### src/rtl/stack_alu_sequencer.sv
// Program sequencer driving a stack ALU: loadable opcode/immediate memory, one issue per cycle,
// 2-cycle result capture, sticky overflow, and abort on stack under/overflow via a shadow depth.
module stack_alu_sequencer #(
  parameter int unsigned N           = 8,
  parameter int unsigned DEPTH       = 16,
  parameter int unsigned AW          = 4,
  parameter int unsigned STACK_DEPTH = 16
) (
  input  logic          clk,
  input  logic          rst,
  input  logic          load_en,
  input  logic [AW-1:0] load_addr,
  input  logic [2:0]    load_op,
  input  logic [N-1:0]  load_data,
  input  logic          start,
  output logic [2:0]    alu_opcode,
  output logic [N-1:0]  alu_data,
  input  logic [N-1:0]  alu_result,
  input  logic          alu_overflow,
  output logic          busy,
  output logic          done,
  output logic [N-1:0]  result,
  output logic          result_valid,
  output logic          ovf_sticky,
  output logic          err
);

  localparam int unsigned DW = $clog2(STACK_DEPTH + 1);

  localparam logic [2:0] OP_HALT = 3'b000;
  localparam logic [2:0] OP_ADD  = 3'b100;
  localparam logic [2:0] OP_MUL  = 3'b101;
  localparam logic [2:0] OP_PUSH = 3'b110;
  localparam logic [2:0] OP_POP  = 3'b111;

  typedef enum logic [1:0] {S_IDLE, S_RUN, S_DRAIN, S_DONE} state_e;

  state_e        state_q;
  logic [AW-1:0] pc_q, pc_d;
  logic [DW-1:0] depth_q, depth_d;
  logic [2:0]    alu_opcode_q;
  logic [N-1:0]  alu_data_q;
  logic          busy_q, done_q, result_valid_q, ovf_sticky_q, err_q;
  logic [N-1:0]  result_q;
  logic          res_op_q, res_arith_q;

  logic [2:0]    mem_op   [DEPTH];
  logic [N-1:0]  mem_data [DEPTH];

  logic [2:0]    cur_op;
  logic [N-1:0]  cur_data;
  logic          is_push, is_arith, is_pop, illegal, last_entry;

  // Program memory: no reset, writable only while idle.
  always_ff @(posedge clk) begin
    if (load_en && state_q == S_IDLE) begin
      mem_op[load_addr]   <= load_op;
      mem_data[load_addr] <= load_data;
    end
  end

  // Current-instruction decode and legality against the shadow stack depth.
  always_comb begin
    cur_op     = mem_op[pc_q];
    cur_data   = mem_data[pc_q];
    is_push    = (cur_op == OP_PUSH);
    is_arith   = (cur_op == OP_ADD) || (cur_op == OP_MUL);
    is_pop     = (cur_op == OP_POP);
    illegal    = (is_push  && depth_q >= DW'(STACK_DEPTH)) ||
                 (is_arith && depth_q <  DW'(2)) ||
                 (is_pop   && depth_q == '0);
    last_entry = (pc_q == AW'(DEPTH - 1));
    pc_d       = pc_q + AW'(1);
    depth_d    = depth_q;
    if (is_push) begin
      depth_d = depth_q + DW'(1);
    end else if (is_arith || is_pop) begin
      depth_d = depth_q - DW'(1);
    end
  end

  always_ff @(posedge clk) begin
    if (rst) begin
      state_q        <= S_IDLE;
      pc_q           <= '0;
      depth_q        <= '0;
      alu_opcode_q   <= OP_HALT;
      alu_data_q     <= '0;
      busy_q         <= 1'b0;
      done_q         <= 1'b0;
      result_q       <= '0;
      result_valid_q <= 1'b0;
      ovf_sticky_q   <= 1'b0;
      err_q          <= 1'b0;
      res_op_q       <= 1'b0;
      res_arith_q    <= 1'b0;
    end else begin
      done_q       <= 1'b0;
      alu_opcode_q <= OP_HALT;

      // Result pipeline: opcode on the bus executes this edge, its output is sampled next edge.
      res_op_q       <= (alu_opcode_q == OP_ADD) || (alu_opcode_q == OP_MUL) || (alu_opcode_q == OP_POP);
      res_arith_q    <= (alu_opcode_q == OP_ADD) || (alu_opcode_q == OP_MUL);
      result_valid_q <= res_op_q;
      if (res_op_q) begin
        result_q <= alu_result;
      end
      if (res_arith_q) begin
        ovf_sticky_q <= ovf_sticky_q | alu_overflow;
      end

      case (state_q)
        S_IDLE: begin
          if (start) begin
            state_q      <= S_RUN;
            pc_q         <= '0;
            depth_q      <= '0;
            ovf_sticky_q <= 1'b0;
            err_q        <= 1'b0;
            busy_q       <= 1'b1;
          end
        end
        S_RUN: begin
          if (illegal) begin
            err_q   <= 1'b1;
            state_q <= S_DRAIN;
          end else if (cur_op == OP_HALT) begin
            state_q <= S_DRAIN;
          end else begin
            if (is_push || is_arith || is_pop) begin
              alu_opcode_q <= cur_op;
              alu_data_q   <= cur_data;
            end
            depth_q <= depth_d;
            pc_q    <= pc_d;
            if (last_entry) begin
              state_q <= S_DRAIN;
            end
          end
        end
        S_DRAIN: begin
          state_q <= S_DONE;
          busy_q  <= 1'b0;
          done_q  <= 1'b1;
        end
        default: begin
          state_q <= S_IDLE;
        end
      endcase
    end
  end

  assign alu_opcode   = alu_opcode_q;
  assign alu_data     = alu_data_q;
  assign busy         = busy_q;
  assign done         = done_q;
  assign result       = result_q;
  assign result_valid = result_valid_q;
  assign ovf_sticky   = ovf_sticky_q;
  assign err          = err_q;

endmodule

### config.mk
export PLATFORM = ihp-sg13g2
export DESIGN_NAME = stack_alu_sequencer
export DESIGN_NICKNAME = d
export VERILOG_FILES = /design/src/rtl/stack_alu_sequencer.sv
export SDC_FILE = /design/constraint.sdc
export NUM_CORES = 1
export LEC_CHECK = 0
export BUFFER_PORTS_ARGS = -buffer_cell sg13g2_buf_2
export CAP_MARGIN = 15
export CORE_ASPECT_RATIO = 0.6
export CORE_MARGIN = 18
export CORE_UTILIZATION = 25
export CTS_CLUSTER_SIZE = 5
export DETAILED_ROUTE_END_ITERATION = 7
export GPL_ROUTABILITY_DRIVEN = 0
export PLACE_DENSITY = 0.46
export RECOVER_POWER = 100
export SLEW_MARGIN = 25
export SYNTH_ARGS = -nofsm -noshare
export SYNTH_HDL_FRONTEND = slang
export SYNTH_SLANG_ARGS = --single-unit
### constraint.sdc
create_clock -name clk -period 4.9 [get_ports clk]
set_input_delay 0 -clock clk [delete_from_list [all_inputs] [get_ports clk]]
set_output_delay 0 -clock clk [all_outputs]
set_load 0.01 [all_outputs]
==> impl_metrics.py <==
metrics = {
    "status": {
        "outcome": "finished, final reports clean",
    },
    "timing": {
        "timing.final.hold_violations": 0,
        "min_period_over_period": 0.517,
        "slew_violations": 0,
        "clock_skew_ps": 6.89,
        "relSlewSlack": 0.575,
        "worstMarginPinSlew_ps": 1070,
        "setup_tns_ps": 0,
        "rsz0062_at_grt": "false",
        "finalSetupViolations": 0,
        "drv_fanout": 0,
        "timing.fmax_mhz": 395,
        "fin_crit_ps": 2530,
    },
    "worst_setup_path": {
        "crit_path_max_fanout": 8,
        "endpoint": "alu_data[5]",
        "worstPathRequired_ps": 5040,
        "start_kind": "flop",
        "reg2regPathDepth": 11,
        "r2r_end": "alu_data[5]",
        "crit_path_end_kind": "flop",
        "critical_path_class": "reg2reg",
        "critPathArrivalTime_ps": 2670,
        "ff2ff_setup_slack_ps": 2370,
    },
    "power_and_ir_drop": {
        "leakagePower_nw": 3250,
        "max-vdd-ir-drop_v": 0.00249,
        "powerDensity_nw_per_um2": 264,
    },
    "detailed_routing": {
        "wl_per_cell_um": 35.6,
        "postRouteAntennaNets": 0,
        "drc_errors": 0,
        "drtIter0Drc": 150,
        "first_pass_iters": 4,
        "vias": 6009,
        "drt-total-wl_um": 37300,
        "viasPerCell": 5.73,
    },
    "global_routing": {
        "track_usage": 0.0521,
        "grt_antenna_before_repair": 0,
        "grt_max_degree": 9,
        "grt_pass1_wl_um": 54400,
        "grt_pass1_vias": 6908,
        "gr-total-overflow": 0,
    },
    "layout": {
        "drive_gt1_frac": 0.0859,
        "insertedDiodeCount": 0,
        "stdcell_count": 1048,
        "num-nets-final": 1073,
        "syn_to_final_growth_pct": 26.1,
        "postLayoutCellArea_um2": 23100,
    },
    "synth": {
        "syn_avg_cell_area_um2": 26.1,
        "synthTopCellsByArea": "dfrbpq_1, mux2_1, mux4_1",
        "yosysMostFrequentCell": "dfrbpq_1",
        "yosysWarnings": 1,
        "syn_inst": 702,
        "synth_top_flop_cell": "dfrbpq_1",
        "synth_area_um2": 18300,
        "ys_ff_latch": 217,
        "ys_types": 34,
        "synth-seq-area-share": 0.580,
        "yosys.area.top_type": "dfrbpq_1",
        "synth_top_area_share": 0.580,
        "synthTopCellsByCount": "dfrbpq_1, mux2_1, mux4_1, buf_1, nand2_1",
    },
    "place": {
        "placed_cell_area_um2": 20100,
        "dpl.hpwl_um": 27100,
        "io_buffers": 51,
        "dp_cells": 964,
    },
    "min_path": {
        "hold_class": "in2reg",
        "worstHoldStart": "load_addr[3]",
    },
    "clocking": {
        "cts-buffers-inserted": 53,
        "clk_latency_ps": 270,
        "clock_sinks": 217,
        "path_clk_slew_ps": 20,
        "clockBufferDepth": 3,
        "post-cts-setup-buffer-count": 0,
        "htree_num_levels": 3,
        "cts_tree": "built",
        "clockRootBuffer": "buf_16",
    },
    "floorplanning": {
        "tap_cells": 0,
        "ioPinCount": 52,
        "core_um2": 72500,
        "die_h_um": 246,
        "die_w_um": 385,
        "dieArea_um2": 94700,
        "std_cell_rows": 55,
        "start_util": 0.252,
    },
    "run": {
        "cap_violations": 0,
    },
}
[kinds of logic (layout without fill, tap and decap cells)]
group | count (synthesis) | in the layout | synth area share
other | 1 | 217 | 0.000396
buffers and inverters | 75 | 205 | 0.0399
XOR/XNOR | 2 | 2 | 0.00158
flip-flops | 217 | 217 | 0.580
AND/OR/NAND/NOR | 134 | 134 | 0.0647
multiplexers | 236 | 236 | 0.293
AO/OA/AOI/OAI | 37 | 37 | 0.0204
[placed cells by master (no fill, tap or decap), drive strengths merged]
cell / count
xnor2: 2
a22oi: 2
o21ai: 4
buf: 173
nor2b: 5
or2: 4
dfrbpq: 217
nand3: 11
inv: 6
nor2: 28
a221oi: 1
nand2: 31
nand3b: 8
nor3: 7
and2: 5
mux4: 54
or4: 2
or3: 2
mux2: 182
tiehi: 217
nand2b: 25
and3: 3
a21oi: 28
a21o: 2
nand4: 1
dlygate4sd3: 26
nor4: 2
[through the flow]
stage | utilization | hold WS [ps] | setup WS, ps | power [mW]
floorplan | - | 106 | 3330 | 3.56
global route | 0.318 | 193 | 2180 | 6.28
CTS | 0.319 | 159 | 2370 | 6.13
global placement | 0.277 | 172 | 2490 | 3.72
detailed placement | 0.277 | 177 | 2390 | 3.72
finish | 0.318 | 208 | 2370 | 6.09
[layout make-up]
| cell class | instances | area, µm² |
|---|---|---|
| clock buffers | 58 | 2610 |
| fillers | 4579 | 49500 |
| tie cells | 217 | 1570 |
| flip-flops and latches | 217 | 10600 |
| repair buffers | 141 | 1310 |
| inverters | 6 | 32.7 |
| multi-input cells | 409 | 6940 |
[per-layer routing]
layer	up-vias	GRT usage	wire (µm)
Metal1	3240	-	-
Metal2	2754	0.0975	16200
Metal3	11	0.109	21100
Metal4	4	0	30
Metal5	-	0	40
[flip-flops by register name (all words and copies together), names as in the netlist, named ones only]
signal / flops
alu_data: 8
busy: 1
result_valid: 1
res_arith_q: 1
res_op_q: 1
depth_q: 5
mem_op: 48
state_q: 2
mem_data: 128
err: 1
alu_opcode: 3
pc_q: 4
result: 8
ovf_sticky: 1
done: 1
[worst max-delay path: stages, from the launching register on]
cell      delay, ps
dfrbpq_1        280
buf_1           380
mux4_1          320
mux2_1          130
mux2_2          140
nand3b_1        220
nand3b_1        150
buf_1           200
buf_1           210
buf_1           190
nand2_1          80
a21oi_1          80
[what timing repair did]
action	CTS	global route
resized for setup	0	0
hold endpoints to repair	35	0
hold buffers	26	0
[power by group]
| group | total [mW] | internal (mW) | switching (mW) |
|---|---|---|---|
| registers | 3.11 | 2.95 | 0.156 |
| clock network | 2.38 | 1.70 | 0.679 |
| logic | 0.600 | 0.388 | 0.213 |
| total | 6.09 | 5.04 | 1.05 |
[worst min-delay path by stage]
| stage | depth (start not counted) | to |
|---|---|---|
| 2_1_floorplan | 2 | result[7] |
| 3_3_place_gp | 3 | result[7] |
| 3_5_place_dp | 3 | result[5] |
| 4_1_cts | 4 | mem_data[8][5] |
| 5_1_grt | 4 | mem_data[11][5] |
| 6_report | 4 | mem_data[8][5] |
Power figures use the tool's default switching activity.
